Note: the PDK is modified. The flow below ran on IHP SG13G2 with a modified .lib file, in which the cells' delays, pin capacitances and power were randomly rescaled. The results are therefore not those of the original IHP SG13G2. The other PDK files (.lef, .gds, wire RC) are unchanged.

$ cat src/rtl/alu_pkg.sv
// ALU function codes plus MIPS OpCode/Funct constants
// shared by the decoder and the datapath.
package alu_pkg;

  localparam logic [5:0] ALU_ADD   = 6'b000000;
  localparam logic [5:0] ALU_SUB   = 6'b000001;
  localparam logic [5:0] ALU_AND   = 6'b011000;
  localparam logic [5:0] ALU_OR    = 6'b011110;
  localparam logic [5:0] ALU_XOR   = 6'b010110;
  localparam logic [5:0] ALU_NOR   = 6'b010001;
  localparam logic [5:0] ALU_PASSA = 6'b011010;
  localparam logic [5:0] ALU_SLL   = 6'b100000;
  localparam logic [5:0] ALU_SRL   = 6'b100001;
  localparam logic [5:0] ALU_SRA   = 6'b100011;
  localparam logic [5:0] ALU_EQ    = 6'b110010;
  localparam logic [5:0] ALU_NEQ   = 6'b110000;
  localparam logic [5:0] ALU_LT    = 6'b110100;
  localparam logic [5:0] ALU_LEZ   = 6'b111100;
  localparam logic [5:0] ALU_LTZ   = 6'b111010;
  localparam logic [5:0] ALU_GTZ   = 6'b111110;

  localparam logic [5:0] OP_RTYPE = 6'h00;
  localparam logic [5:0] OP_BLTZ  = 6'h01;
  localparam logic [5:0] OP_BEQ   = 6'h04;
  localparam logic [5:0] OP_BNE   = 6'h05;
  localparam logic [5:0] OP_BLEZ  = 6'h06;
  localparam logic [5:0] OP_BGTZ  = 6'h07;
  localparam logic [5:0] OP_ADDI  = 6'h08;
  localparam logic [5:0] OP_ADDIU = 6'h09;
  localparam logic [5:0] OP_SLTI  = 6'h0a;
  localparam logic [5:0] OP_SLTIU = 6'h0b;
  localparam logic [5:0] OP_ANDI  = 6'h0c;
  localparam logic [5:0] OP_LUI   = 6'h0f;
  localparam logic [5:0] OP_LW    = 6'h23;
  localparam logic [5:0] OP_SW    = 6'h2b;

  localparam logic [5:0] FN_SLL  = 6'h00;
  localparam logic [5:0] FN_SRL  = 6'h02;
  localparam logic [5:0] FN_SRA  = 6'h03;
  localparam logic [5:0] FN_ADD  = 6'h20;
  localparam logic [5:0] FN_ADDU = 6'h21;
  localparam logic [5:0] FN_SUB  = 6'h22;
  localparam logic [5:0] FN_SUBU = 6'h23;
  localparam logic [5:0] FN_AND  = 6'h24;
  localparam logic [5:0] FN_OR   = 6'h25;
  localparam logic [5:0] FN_XOR  = 6'h26;
  localparam logic [5:0] FN_NOR  = 6'h27;
  localparam logic [5:0] FN_SLT  = 6'h2a;
  localparam logic [5:0] FN_SLTU = 6'h2b;

endpackage

$ cat src/rtl/alu_ctrl_unit_core.sv
// Combinational ALU: (ALUFun, Sign, A, B) -> result.
// Ports: alu_fun, sign, a, b in; result out.
module alu_core
  import alu_pkg::*;
(
  input  logic [5:0]  alu_fun,
  input  logic        sign,
  input  logic [31:0] a,
  input  logic [31:0] b,
  output logic [31:0] result
);

  logic [31:0] sum;
  logic [32:0] diff;
  logic        a_zero;
  logic        lt;
  logic        cmp;
  logic [4:0]  sh;
  logic [31:0] arith_r;
  logic [31:0] logic_r;
  logic [31:0] shift_r;

  assign sum    = a + b;
  assign diff   = {1'b0, a} - {1'b0, b};
  assign a_zero = (a == 32'd0);
  assign sh     = a[4:0];

  // diff[32] is the borrow out of A-B
  assign lt = sign ? ((a[31] != b[31]) ? a[31] : diff[31])
                   : diff[32];

  always_comb begin
    arith_r = 32'd0;
    case (alu_fun[3:0])
      4'b0000: arith_r = sum;
      4'b0001: arith_r = diff[31:0];
      default: arith_r = 32'd0;
    endcase
  end

  always_comb begin
    logic_r = 32'd0;
    case (alu_fun[3:0])
      4'b1000: logic_r = a & b;
      4'b1110: logic_r = a | b;
      4'b0110: logic_r = a ^ b;
      4'b0001: logic_r = ~(a | b);
      4'b1010: logic_r = a;
      default: logic_r = 32'd0;
    endcase
  end

  always_comb begin
    shift_r = 32'd0;
    case (alu_fun[1:0])
      2'b00:   shift_r = b << sh;
      2'b01:   shift_r = b >> sh;
      2'b11:   shift_r = $unsigned($signed(b) >>> sh);
      default: shift_r = 32'd0;
    endcase
  end

  always_comb begin
    cmp = 1'b0;
    case (alu_fun[3:1])
      3'b001:  cmp = (a == b);
      3'b000:  cmp = (a != b);
      3'b010:  cmp = lt;
      3'b110:  cmp = a[31] | a_zero;
      3'b101:  cmp = a[31];
      3'b111:  cmp = ~a[31] & ~a_zero;
      default: cmp = 1'b0;
    endcase
  end

  always_comb begin
    result = 32'd0;
    case (alu_fun[5:4])
      2'b00:   result = arith_r;
      2'b01:   result = logic_r;
      2'b10:   result = shift_r;
      default: result = {31'd0, cmp};
    endcase
  end

endmodule

$ cat src/rtl/alu_ctrl_unit.sv
// EX-stage ALU: decodes OpCode/Funct to ALUFun/Sign, registers result Z.
// Ports: clk, reset (async low), OpCode, Funct, A, B in; ALUFun, Sign, Z out.
module alu_ctrl_unit
  import alu_pkg::*;
(
  input  logic        clk,
  input  logic        reset,
  input  logic [5:0]  OpCode,
  input  logic [5:0]  Funct,
  input  logic [31:0] A,
  input  logic [31:0] B,
  output logic [5:0]  ALUFun,
  output logic        Sign,
  output logic [31:0] Z
);

  logic [31:0] result;

  always_comb begin
    ALUFun = ALU_ADD;
    Sign   = 1'b1;
    if (OpCode == OP_RTYPE) begin
      case (Funct)
        FN_ADD:  ALUFun = ALU_ADD;
        FN_ADDU: begin ALUFun = ALU_ADD; Sign = 1'b0; end
        FN_SUB:  ALUFun = ALU_SUB;
        FN_SUBU: begin ALUFun = ALU_SUB; Sign = 1'b0; end
        FN_AND:  ALUFun = ALU_AND;
        FN_OR:   ALUFun = ALU_OR;
        FN_XOR:  ALUFun = ALU_XOR;
        FN_NOR:  ALUFun = ALU_NOR;
        FN_SLT:  ALUFun = ALU_LT;
        FN_SLTU: begin ALUFun = ALU_LT; Sign = 1'b0; end
        FN_SLL:  ALUFun = ALU_SLL;
        FN_SRL:  ALUFun = ALU_SRL;
        FN_SRA:  ALUFun = ALU_SRA;
        default: ALUFun = ALU_ADD;
      endcase
    end else begin
      // lw/sw/lui fall through to the ADD default
      case (OpCode)
        OP_ADDIU: begin ALUFun = ALU_ADD; Sign = 1'b0; end
        OP_ANDI:  ALUFun = ALU_AND;
        OP_SLTI:  ALUFun = ALU_LT;
        OP_SLTIU: begin ALUFun = ALU_LT; Sign = 1'b0; end
        OP_BEQ:   ALUFun = ALU_EQ;
        OP_BNE:   ALUFun = ALU_NEQ;
        OP_BLEZ:  ALUFun = ALU_LEZ;
        OP_BGTZ:  ALUFun = ALU_GTZ;
        OP_BLTZ:  ALUFun = ALU_LTZ;
        default:  ALUFun = ALU_ADD;
      endcase
    end
  end

  alu_core u_core (
    .alu_fun (ALUFun),
    .sign    (Sign),
    .a       (A),
    .b       (B),
    .result  (result)
  );

  always_ff @(posedge clk or negedge reset) begin
    if (!reset) Z <= 32'd0;
    else        Z <= result;
  end

endmodule

$ cat config.mk
export PLATFORM = ihp-sg13g2
export DESIGN_NAME = alu_ctrl_unit
export DESIGN_NICKNAME = d
export VERILOG_FILES = /design/src/rtl/alu_pkg.sv /design/src/rtl/alu_ctrl_unit_core.sv /design/src/rtl/alu_ctrl_unit.sv
export SDC_FILE = /design/constraint.sdc
export NUM_CORES = 1
export LEC_CHECK = 0
export CAP_MARGIN = 5
export CORE_MARGIN = 17
export CORE_UTILIZATION = 55
export CTS_CLUSTER_DIAMETER = 120
export DETAILED_ROUTE_END_ITERATION = 16
export DONT_BUFFER_PORTS = 1
export LIB_FILES = /design/modified/sg13g2_stdcell_typ_1p20V_25C.lib
export PLACE_DENSITY = 0.69
export SYNTH_ARGS = -nofsm -noshare
export SYNTH_HDL_FRONTEND = slang
export SYNTH_SLANG_ARGS = --single-unit
$ cat constraint.sdc
create_clock -name clk -period 7.5 [get_ports clk]
set_clock_uncertainty 0.15 [all_clocks]
set_input_delay 1.125 -clock clk [delete_from_list [all_inputs] [get_ports clk]]
set_output_delay 1.125 -clock clk [all_outputs]
set_load 0.02 [all_outputs]
$ cat ihp-sg13g2_excerpts/config.mk
# Excerpt of ihp-sg13g2/config.mk
# The design's config.mk overrides what is set with ?=.
export DONT_USE_CELLS += \
sg13g2_lgcp_1 \
sg13g2_sighold \
sg13g2_slgcp_1 \
sg13g2_dfrbp_2
export MIN_ROUTING_LAYER    ?= Metal2
export MAX_ROUTING_LAYER    ?= Metal5
$ cat ihp-sg13g2_excerpts/tech.lef
# Excerpt of ihp-sg13g2/lef/sg13g2_tech.lef
LAYER Metal1
  TYPE ROUTING ;
  DIRECTION HORIZONTAL ;
  PITCH 0.42 ;
  WIDTH 0.16 ;
END Metal1
LAYER Metal2
  TYPE ROUTING ;
  DIRECTION VERTICAL ;
  PITCH 0.48 ;
  WIDTH 0.20 ;
END Metal2
LAYER Metal3
  TYPE ROUTING ;
  DIRECTION HORIZONTAL ;
  PITCH 0.42 ;
  WIDTH 0.20 ;
END Metal3
LAYER Metal4
  TYPE ROUTING ;
  DIRECTION VERTICAL ;
  PITCH 0.48 ;
  WIDTH 0.20 ;
END Metal4
LAYER Metal5
  TYPE ROUTING ;
  DIRECTION HORIZONTAL ;
  PITCH 0.42 ;
  WIDTH 0.20 ;
END Metal5
# Excerpt of ihp-sg13g2/lef/sg13g2_stdcell.lef
SITE CoreSite
  CLASS CORE ;
  SIZE 0.48 BY 3.78 ;
END CoreSite
$ cat ihp-sg13g2_excerpts/setRC.tcl
# Excerpt of ihp-sg13g2/setRC.tcl
# Resistance in kohm and capacitance in pF, per um of wire. Final timing uses extracted values instead.
set_layer_rc -layer Metal2 -resistance 2.53519E-03 -capacitance 1.69121E-04
set_layer_rc -layer Metal3 -resistance 1.54329E-03 -capacitance 1.82832E-04
set_layer_rc -layer Metal4 -resistance 6.31424E-04 -capacitance 1.66454E-04
set_layer_rc -layer Metal5 -resistance 6.84051E-04 -capacitance 8.57431E-05
set_wire_rc -signal -resistance 2.07259E-03 -capacitance 1.73072E-04
set_wire_rc -clock -resistance 2.48603E-03 -capacitance 1.44812E-04
$ cat ihp-sg13g2_excerpts/modified/cells.lib
/* modified .lib (not the original values) */
/* An excerpt, not the whole library; the values are the modified ones that the flow read. It holds,
   for a selection of cell families, the type with the most total area after synthesis. It also
   covers part of the worst setup path after layout. Some of that path's arcs have their delay
   table, with only the index points near the path's slews and loads. Where several tables fit an
   arc's edges, the slowest sets its delay; tables that set no delay on this path are left out. The
   other tables are samples, cut to their first index points. Everything else is left out. */
/* /design/modified/sg13g2_stdcell_typ_1p20V_25C.lib (modified) */
library (sg13g2_stdcell_typ_1p20V_25C) {
  delay_model : table_lookup;
  capacitive_load_unit (1,pf);
  leakage_power_unit : "1pW";
  time_unit : "1ns";
  voltage_unit : "1V";
  nom_voltage : 1.2;
  power_lut_template (POWER_7x7ds1) {
    variable_1 : input_transition_time;
    variable_2 : total_output_net_capacitance;
  }
  lu_table_template (TIMING_DELAY_7x7ds1) {
    variable_1 : input_net_transition;
    variable_2 : total_output_net_capacitance;
  }
  cell (sg13g2_a21oi_1) {
    area : 9.072;
    cell_leakage_power : 82.4234;
    pin (Y) {
      direction : "output";
      function : "!((A1*A2)+B1)";
    }
    pin (A1) {
      direction : "input";
      capacitance : 0.00301392;
      rise_capacitance : 0.00298592;
      fall_capacitance : 0.00304192;
    }
    pin (A2) {
      direction : "input";
      capacitance : 0.00304949;
      rise_capacitance : 0.00309582;
      fall_capacitance : 0.00300316;
    }
    pin (B1) {
      direction : "input";
      capacitance : 0.00287829;
      rise_capacitance : 0.0029488;
      fall_capacitance : 0.00280779;
    }
  }
  cell (sg13g2_a221oi_1) {
    area : 14.5152;
    pin (Y) {
      direction : "output";
      function : "!((A1*A2)+(B1*B2)+C1)";
      timing () {
        related_pin : "A1";
        timing_sense : negative_unate;
        timing_type : combinational;
        when : "(A2 * !B1 * !B2 * !C1)";
        cell_fall (TIMING_DELAY_7x7ds1) {
          index_1 ("0.174, 0.3294, 0.6408");
          index_2 ("0.001, 0.0234");
          values ( \
            "0.151938, 0.315549", \
            "0.200347, 0.400551", \
            "0.268706, 0.529641" \
          );
        }
      }
    }
    pin (A1) {
      direction : "input";
      capacitance : 0.00296655;
      rise_capacitance : 0.00294125;
      fall_capacitance : 0.00299185;
    }
    pin (A2) {
      direction : "input";
      capacitance : 0.00300247;
      rise_capacitance : 0.00305076;
      fall_capacitance : 0.00295419;
    }
    pin (B1) {
      direction : "input";
      capacitance : 0.00292453;
      rise_capacitance : 0.00291621;
      fall_capacitance : 0.00293285;
    }
    pin (B2) {
      direction : "input";
      capacitance : 0.00302059;
      rise_capacitance : 0.00308525;
      fall_capacitance : 0.00295594;
    }
    pin (C1) {
      direction : "input";
      capacitance : 0.0028559;
      rise_capacitance : 0.00293337;
      fall_capacitance : 0.00277843;
    }
  }
  cell (sg13g2_and2_1) {
    area : 9.072;
    cell_leakage_power : 143.114;
    pin (X) {
      direction : "output";
      function : "(A*B)";
      timing () {
        related_pin : "B";
        timing_sense : positive_unate;
        timing_type : combinational;
        cell_fall (TIMING_DELAY_7x7ds1) {
          index_1 ("0.0186, 0.0966");
          index_2 ("0.0234, 0.039");
          values ( \
            "0.108528, 0.140777", \
            "0.142616, 0.174997" \
          );
        }
      }
    }
    pin (A) {
      direction : "input";
      capacitance : 0.00246628;
      rise_capacitance : 0.00246804;
      fall_capacitance : 0.00246452;
    }
    pin (B) {
      direction : "input";
      capacitance : 0.00246004;
      rise_capacitance : 0.00251181;
      fall_capacitance : 0.00240826;
    }
  }
  cell (sg13g2_buf_1) {
    area : 7.2576;
    cell_leakage_power : 165.475;
    pin (X) {
      direction : "output";
      function : "A";
      timing () {
        related_pin : "A";
        timing_sense : positive_unate;
        timing_type : combinational;
        cell_rise (TIMING_DELAY_7x7ds1) {
          index_1 ("0.6408, 1.263");
          index_2 ("0.039, 0.0648");
          values ( \
            "0.4002, 0.498183", \
            "0.490738, 0.587938" \
          );
        }
      }
    }
    pin (A) {
      direction : "input";
      capacitance : 0.00208232;
      rise_capacitance : 0.00210931;
      fall_capacitance : 0.00205533;
    }
  }
  cell (sg13g2_dfrbpq_1) {
    area : 48.9888;
    cell_leakage_power : 387.992;
    pin (Q) {
      direction : "output";
      function : "IQ";
      timing () {
        related_pin : "CLK";
        timing_sense : non_unate;
        timing_type : rising_edge;
        cell_rise (TIMING_DELAY_7x7ds1) {
          index_1 ("0.0186, 0.0966, 0.174");
          index_2 ("0.001, 0.0234, 0.039");
          values ( \
            "0.123486, 0.175029, 0.209249", \
            "0.153168, 0.205165, 0.239476", \
            "0.173446, 0.225348, 0.25965" \
          );
        }
      }
    }
    pin (CLK) {
      direction : "input";
      capacitance : 0.00276968;
      rise_capacitance : 0.00296935;
      fall_capacitance : 0.00253673;
    }
    pin (D) {
      direction : "input";
      capacitance : 0.00141962;
      rise_capacitance : 0.00140953;
      fall_capacitance : 0.00142972;
    }
    pin (RESET_B) {
      direction : "input";
      capacitance : 0.00508666;
      rise_capacitance : 0.00509659;
      fall_capacitance : 0.00507838;
    }
    ff (IQ,IQN) {
      clear : "RESET_B'";
      clocked_on : "CLK";
      next_state : "D";
    }
  }
  cell (sg13g2_inv_1) {
    area : 5.4432;
    cell_leakage_power : 49.1425;
    pin (Y) {
      direction : "output";
      function : "!(A)";
      timing () {
        related_pin : "A";
        timing_sense : negative_unate;
        timing_type : combinational;
        cell_fall (TIMING_DELAY_7x7ds1) {
          index_1 ("0.174, 0.3294, 0.6408");
          index_2 ("0.039, 0.0648, 0.108");
          values ( \
            "0.282488, 0.374196, 0.515483", \
            "0.37434, 0.48564, 0.64472", \
            "0.511897, 0.659051, 0.857491" \
          );
        }
      }
    }
    pin (A) {
      direction : "input";
      capacitance : 0.00372769;
      rise_capacitance : 0.00379496;
      fall_capacitance : 0.00366042;
    }
  }
  cell (sg13g2_mux2_1) {
    area : 18.144;
    cell_leakage_power : 251.266;
    pin (X) {
      direction : "output";
      function : "(!S*A0)+(S*A1)";
      timing () {
        related_pin : "A0";
        timing_sense : positive_unate;
        timing_type : combinational;
        cell_fall (TIMING_DELAY_7x7ds1) {
          index_1 ("0.0186, 0.0966, 0.174");
          index_2 ("0.001, 0.0234");
          values ( \
            "0.0903824, 0.159603", \
            "0.119768, 0.190003", \
            "0.142031, 0.214374" \
          );
        }
      }
      internal_power () {
        related_pin : "S";
        rise_power (POWER_7x7ds1) {
          index_1 ("0.0186, 0.0966, 0.174");
          index_2 ("0.001, 0.0234");
          values ( \
            "0.00925831, 0.00964652", \
            "0.00916514, 0.00953366", \
            "0.00913331, 0.00942962" \
          );
        }
      }
    }
    pin (A0) {
      direction : "input";
      capacitance : 0.00347569;
      rise_capacitance : 0.00352876;
      fall_capacitance : 0.0034226;
    }
    pin (A1) {
      direction : "input";
      capacitance : 0.00360576;
      rise_capacitance : 0.00365862;
      fall_capacitance : 0.0035529;
    }
    pin (S) {
      direction : "input";
      capacitance : 0.00631289;
      rise_capacitance : 0.00637074;
      fall_capacitance : 0.00625504;
    }
  }
  cell (sg13g2_nand2_1) {
    area : 7.2576;
    cell_leakage_power : 63.3716;
    pin (Y) {
      direction : "output";
      function : "!(A*B)";
      timing () {
        related_pin : "A";
        timing_sense : negative_unate;
        timing_type : combinational;
        cell_rise (TIMING_DELAY_7x7ds1) {
          index_1 ("0.174, 0.3294");
          index_2 ("0.039, 0.0648, 0.108");
          values ( \
            "0.236912, 0.319644, 0.452768", \
            "0.309265, 0.405605, 0.547534" \
          );
        }
      }
    }
    pin (A) {
      direction : "input";
      capacitance : 0.00334768;
      rise_capacitance : 0.00339606;
      fall_capacitance : 0.0032993;
    }
    pin (B) {
      direction : "input";
      capacitance : 0.00345462;
      rise_capacitance : 0.00359139;
      fall_capacitance : 0.00331783;
    }
  }
  cell (sg13g2_nor2_1) {
    area : 7.2576;
    cell_leakage_power : 84.582;
    pin (Y) {
      direction : "output";
      function : "!(A+B)";
      timing () {
        related_pin : "B";
        timing_sense : negative_unate;
        timing_type : combinational;
        cell_rise (TIMING_DELAY_7x7ds1) {
          index_1 ("0.3294, 0.6408, 1.263");
          index_2 ("0.0648, 0.108");
          values ( \
            "0.714012, 1.03798", \
            "0.887162, 1.22843", \
            "1.15054, 1.55162" \
          );
        }
      }
      internal_power () {
        related_pin : "B";
        rise_power (POWER_7x7ds1) {
          index_1 ("0.0186, 0.0966");
          index_2 ("0.001, 0.0234");
          values ( \
            "0.00294143, 0.0034916", \
            "0.00283158, 0.00315806" \
          );
        }
      }
    }
    pin (A) {
      direction : "input";
      capacitance : 0.00291905;
      rise_capacitance : 0.00289169;
      fall_capacitance : 0.00294641;
    }
    pin (B) {
      direction : "input";
      capacitance : 0.0028023;
      rise_capacitance : 0.00287306;
      fall_capacitance : 0.00273153;
    }
  }
  cell (sg13g2_o21ai_1) {
    area : 9.072;
    cell_leakage_power : 196.292;
    pin (Y) {
      direction : "output";
      function : "!((A1+A2)*B1)";
      timing () {
        related_pin : "A2";
        timing_sense : negative_unate;
        timing_type : combinational;
        cell_fall (TIMING_DELAY_7x7ds1) {
          index_1 ("0.0966, 0.174");
          index_2 ("0.001, 0.0234, 0.039");
          values ( \
            "0.0488012, 0.131618, 0.18233", \
            "0.0587116, 0.154169, 0.207285" \
          );
        }
      }
      internal_power () {
        related_pin : "B1";
        rise_power (POWER_7x7ds1) {
          index_1 ("0.0186, 0.0966, 0.174");
          index_2 ("0.001, 0.0234, 0.039");
          values ( \
            "0.00234755, 0.00305944, 0.00304888", \
            "0.00213496, 0.00273227, 0.00278629", \
            "0.00234049, 0.00253175, 0.00272076" \
          );
        }
      }
    }
    pin (A1) {
      direction : "input";
      capacitance : 0.00357384;
      rise_capacitance : 0.00367203;
      fall_capacitance : 0.00347566;
    }
    pin (A2) {
      direction : "input";
      capacitance : 0.00354104;
      rise_capacitance : 0.00373919;
      fall_capacitance : 0.00334288;
    }
    pin (B1) {
      direction : "input";
      capacitance : 0.00340221;
      rise_capacitance : 0.0034976;
      fall_capacitance : 0.00330682;
    }
  }
  cell (sg13g2_or2_1) {
    area : 9.072;
    cell_leakage_power : 94.2139;
    pin (X) {
      direction : "output";
      function : "(A+B)";
      timing () {
        related_pin : "A";
        timing_sense : positive_unate;
        timing_type : combinational;
        cell_rise (TIMING_DELAY_7x7ds1) {
          index_1 ("0.0186, 0.0966, 0.174");
          index_2 ("0.001, 0.0234");
          values ( \
            "0.055803, 0.121118", \
            "0.0925951, 0.158428", \
            "0.116322, 0.183015" \
          );
        }
      }
    }
    pin (A) {
      direction : "input";
      capacitance : 0.00286375;
      rise_capacitance : 0.00285279;
      fall_capacitance : 0.0028747;
    }
    pin (B) {
      direction : "input";
      capacitance : 0.00266466;
      rise_capacitance : 0.00272479;
      fall_capacitance : 0.00260451;
    }
  }
  cell (sg13g2_xnor2_1) {
    area : 14.5152;
    cell_leakage_power : 194.767;
    pin (Y) {
      direction : "output";
      function : "!(A^B)";
      timing () {
        related_pin : "A";
        timing_sense : non_unate;
        timing_type : combinational;
        cell_rise (TIMING_DELAY_7x7ds1) {
          index_1 ("0.0186, 0.0966");
          index_2 ("0.001, 0.0234");
          values ( \
            "0.0598357, 0.205057", \
            "0.0901316, 0.240441" \
          );
        }
      }
    }
    pin (A) {
      direction : "input";
      capacitance : 0.0053407;
      rise_capacitance : 0.00537223;
      fall_capacitance : 0.00530917;
    }
    pin (B) {
      direction : "input";
      capacitance : 0.00483389;
      rise_capacitance : 0.00485413;
      fall_capacitance : 0.00481366;
    }
  }
}
(results with the modified .lib)
# The excerpt's cells in the synthesized netlist
[synth_cells_by_type]
columns = ["cell_type", "count", "area_um2"]
rows = [
  ["mux2_1", 109, 1977.7],
  ["o21ai_1", 205, 1859.8],
  ["nor2_1", 237, 1720.1],
  ["dfrbpq_1", 32, 1567.6],
  ["a21oi_1", 157, 1424.3],
  ["nand2_1", 190, 1378.9],
  ["buf_1", 170, 1233.8],
  ["a221oi_1", 65, 943.5],
  ["xnor2_1", 45, 653.2],
  ["inv_1", 64, 348.4],
  ["and2_1", 32, 290.3],
  ["or2_1", 28, 254.0],
  ["types not in the excerpt (25)", 404, 4621.1],
  ["all cells", 1738, 18272.6],
]

# Cell delays on the worst setup path of the routed design
# With extracted wires. A load is pins plus wire; the timer also models wire resistance, so a delay can differ from the table's value at that load.
[layout_launch]
path_type = "input port to flip-flop"
port_arrival_ns = 1.1250
[layout_arcs]
columns = ["cell_type", "pins", "edges", "wire_delay_in_ns", "in_slew_ns", "fanout", "output_load_pF", "arc_delay_ns", "out_arrival_ns"]
rows = [
  ["and2_1", "B -> X", "fall -> fall", 0.0002, 0.0003, 5, 0.0242, 0.1021, 1.2273],
  ["mux2_1", "A0 -> X", "fall -> fall", 0.0002, 0.0750, 1, 0.0040, 0.1211, 1.3486],
  ["a22oi_1", "A2 -> Y", "fall -> rise", 0.0000, 0.0357, 1, 0.0076, 0.1455, 1.4941],
  ["o21ai_1", "A2 -> Y", "rise -> fall", 0.0001, 0.1398, 2, 0.0136, 0.1046, 1.5988],
  ["a21o_1", "A2 -> X", "fall -> fall", 0.0003, 0.0797, 7, 0.0424, 0.3174, 1.9165],
  ["nand2_1", "A -> Y", "fall -> rise", 0.0010, 0.1908, 8, 0.0557, 0.2986, 2.2162],
  ["inv_1", "A -> Y", "rise -> fall", 0.0004, 0.2728, 7, 0.0764, 0.4847, 2.7013],
  ["nor2_1", "B -> Y", "fall -> rise", 0.0006, 0.3918, 8, 0.0797, 0.8603, 3.5622],
  ["buf_1", "A -> X", "rise -> rise", 0.0013, 0.8803, 8, 0.0488, 0.4713, 4.0348],
  ["a221oi_1", "A1 -> Y", "rise -> fall", 0.0019, 0.2837, 1, 0.0033, 0.2057, 4.2424],
  ["a21oi_1", "B1 -> Y", "fall -> rise", 0.0000, 0.1575, 1, 0.0078, 0.1786, 4.4209],
  ["a22oi_1", "A2 -> Y", "rise -> fall", 0.0001, 0.1453, 1, 0.0075, 0.1676, 4.5887],
  ["o21ai_1", "B1 -> Y", "fall -> rise", 0.0001, 0.1547, 1, 0.0056, 0.0649, 4.6537],
]
[layout_capture]
arrival_time_ns = 4.6537
t_required_ns = 7.5017
slack_ns = 2.8479

(results with the modified .lib)
==> results.sh <==
export IMPL_status="complete, no violations"
export IMPL_yosysWarnings=1
export IMPL_clk_pin_slew_ns=0.04
export IMPL_slew_headroom_pct=53.9
export IMPL_clock_power_share_pct=21.9
export IMPL_cts_htree_levels=3
export IMPL_diodes=0
export IMPL_dieHeight_um=216
export IMPL_initial_utilization_pct=56.5
export IMPL_yosys_area_top_type="mux2_1"
export IMPL_synth_cells=1738
export IMPL_ios=117
export IMPL_worst_pin_slew_ns=1.16
export IMPL_cts_tree="done"
export IMPL_drv_fanout=0
export IMPL_num_tap_cells=0
export IMPL_die_area_um2=46800
export IMPL_power_density_nw_per_um2=49.5
export IMPL_crit_family="simple AND/OR/NAND/NOR gates"
export IMPL_layout_commonest_cell="nor2_1"
export IMPL_synth_top_cell_area_share_pct=10.8
export IMPL_drt_metal2_wl_mm=22.9
export IMPL_p_switching_uw=304
export IMPL_ant_nets=0
export IMPL_final_cell_mix="237 x nor2_1, 205 x o21ai_1, 190 x nand2_1"
export IMPL_worst_path_max_delay_cell="nor2_1"
export IMPL_grt_pass1_wl_mm=81.7
export IMPL_dr_wl_metal3_mm=25.8
export IMPL_yosys_top_cells_area="mux2_1 11%, o21ai_1 10%, nor2_1 9.4%"
export IMPL_startpoint_type="input pin"
export IMPL_setup_violations=0
export IMPL_dpl_hpwl_mm=43.9
export IMPL_metal4RoutedLength_mm=6.29
export IMPL_clkSinkCount=32
export IMPL_gp_congestion=0.566
export IMPL_synth_nets=1816
export IMPL_slowest_delay_ns=0.86
export IMPL_rows=47
export IMPL_swShare_pct=36.2
export IMPL_drv_cap=0
export IMPL_leakage_nw=1280
export IMPL_drtIter0Drc=1504
export IMPL_synth_cell_type_count=37
export IMPL_slew_violations=0
export IMPL_critPathKind="input pin to flip-flop"
export IMPL_vias=12581
export IMPL_firstDrtPassIters=5
export IMPL_finalHoldViolations=0
export IMPL_avgViaCountPerCell=7.91
export IMPL_regMostFlops="Z"
export IMPL_finalCritPeriodShare_pct=62.0
export IMPL_nFillCells=2056
export IMPL_grt_pass1_vias=11399
export IMPL_hold_path_class="input pin to asynchronous set/reset pin"
export IMPL_fin_setup_tns_ns=0
export IMPL_largest_reg_flops=32
export IMPL_clock_fmax_mhz=215
export IMPL_antenna_found_initial=0
export IMPL_startpoint="Funct[2]"
export IMPL_cts_root_buf="buf_8"
export IMPL_drcViolationCount=0
export IMPL_final_cells=1590
export IMPL_syn_avg_cell_area_um2=10.5
export IMPL_drive_above_1_share_pct=1.19
export IMPL_cp_max_fo=8
export IMPL_wl_mm=55.2
export IMPL_cp_required_ns=7.50
export IMPL_pwr_share_comb_pct=47.1
export IMPL_reg_top3="Z: 32 flops"
export IMPL_vdd_ir_drop_max_mv=1.75
export IMPL_rsz0062_at_grt="false"
export IMPL_syn2layout_area_growth_pct=-7.00
export IMPL_grt_max_degree=61
export IMPL_core_area_um2=32300
export IMPL_worstPathCellList="and2_1 -> mux2_1 -> a22oi_1 -> o21ai_1 -> a21o_1 -> nand2_1 -> inv_1 -> nor2_1 -> buf_1 -> a221oi_1 -> a21oi_1 -> a22oi_1 -> o21ai_1"
export IMPL_clockBufferDepth=2
export IMPL_cts_made_buffers=9
export IMPL_overflow=0
export IMPL_syn_area_um2=18300
export IMPL_hold_buffers=0
export IMPL_p_int_uw=536
export IMPL_cts_setup_buffers=0
export IMPL_min_period_ns=4.65
export IMPL_track_usage_pct=15.1
export IMPL_yosys_register_bits=32
export IMPL_die_w_um=216
export IMPL_ctsResizeCount=0
export IMPL_seqPwrFrac_pct=31.0
export IMPL_final_nets=1670
export IMPL_dp_cells=1581
export IMPL_wl_per_cell_um=34.7
export IMPL_io_buffer_count=0
export IMPL_yosysSeqAreaShare_pct=8.58
export IMPL_cp_end_kind="flip-flop"
export IMPL_crit_buf_inv=2
export IMPL_ys_flop_type="dfrbpq_1"
export IMPL_cp_data_arrival_time_ns=4.65
## worst max-delay path by stage
stage	to	slack, ns	cells after the start
after floorplan	ALUFun[0]	3.66	8
after global placement	Z[4]$_DFF_PN0_	2.87	13
after detailed placement	Z[4]$_DFF_PN0_	2.84	13
after CTS	Z[4]$_DFF_PN0_	3.11	13
after global routing	Z[4]$_DFF_PN0_	2.81	13
final	Z[4]$_DFF_PN0_	2.85	13
## cells in the mapped netlist, types with 14 or more instances
| cell type | n |
|---|---|
| nor2_1 | 237 |
| o21ai_1 | 205 |
| nand2_1 | 190 |
| buf_1 | 170 |
| a21oi_1 | 157 |
| mux2_1 | 109 |
| a221oi_1 | 65 |
| inv_1 | 64 |
| nand3_1 | 55 |
| a22oi_1 | 53 |
| xnor2_1 | 45 |
| nand2b_1 | 42 |
| nor3_1 | 40 |
| buf_2 | 36 |
| a21o_1 | 33 |
| and2_1 | 32 |
| dfrbpq_1 | 32 |
| or2_1 | 28 |
| xor2_1 | 27 |
| nor2b_1 | 19 |
| nand4_1 | 16 |
| nor4_1 | 16 |
| buf_4 | 14 |
## cell type report
cell class / count / area (µm²) / area share [%]
Timing Repair Buffer: 73 / 530 / 3.12
Clock buffer: 9 / 212 / 1.25
Inverter: 64 / 348 / 2.05
Multi-Input combinational cell: 1412 / 14300 / 84.4
Sequential cell: 32 / 1570 / 9.22
## per-stage QoR
step	setup slack [ns]	total power [mW]	area [µm²]	hold WS, ns	util (%)
after detailed placement	2.84	0.647	16800	1.07	51.9
after floorplan	3.66	0.625	18300	1.05	-
after global placement	2.87	0.645	16800	1.08	51.9
final	2.85	0.842	17000	0.797	52.6
after CTS	3.11	0.831	17000	0.794	52.6
after global routing	2.81	0.879	17000	0.784	52.6
## cell families (layout without fill, tap and decap cells)
family,after synthesis,after routing,synth area share [%]
buffers and inverters,294,146,13.0
DFF,32,32,8.58
xor gates and xnor gates,72,72,5.72
AOI/OAI and AO/OA,514,514,28.7
and+or+nand+nor,713,713,32.4
muxes,113,113,11.7
## layer usage
metal | global-route usage (%) | share of wire (%)
Metal2 | 34.6 | 42
Metal3 | 25.1 | 47
Metal4 | 1.78 | 11
Metal5 | 0 | 0.42
## power by group through the flow
stage	Sequential [mW]	Clock, mW	Combinational (mW)
finish	0.261	0.184	0.397
CTS	0.263	0.184	0.385
detailed placement	0.264	0	0.383
global route	0.264	0.190	0.424
floorplan	0.255	0	0.370
global placement	0.265	0	0.380
Note: power is estimated with default switching activity, not from simulation.
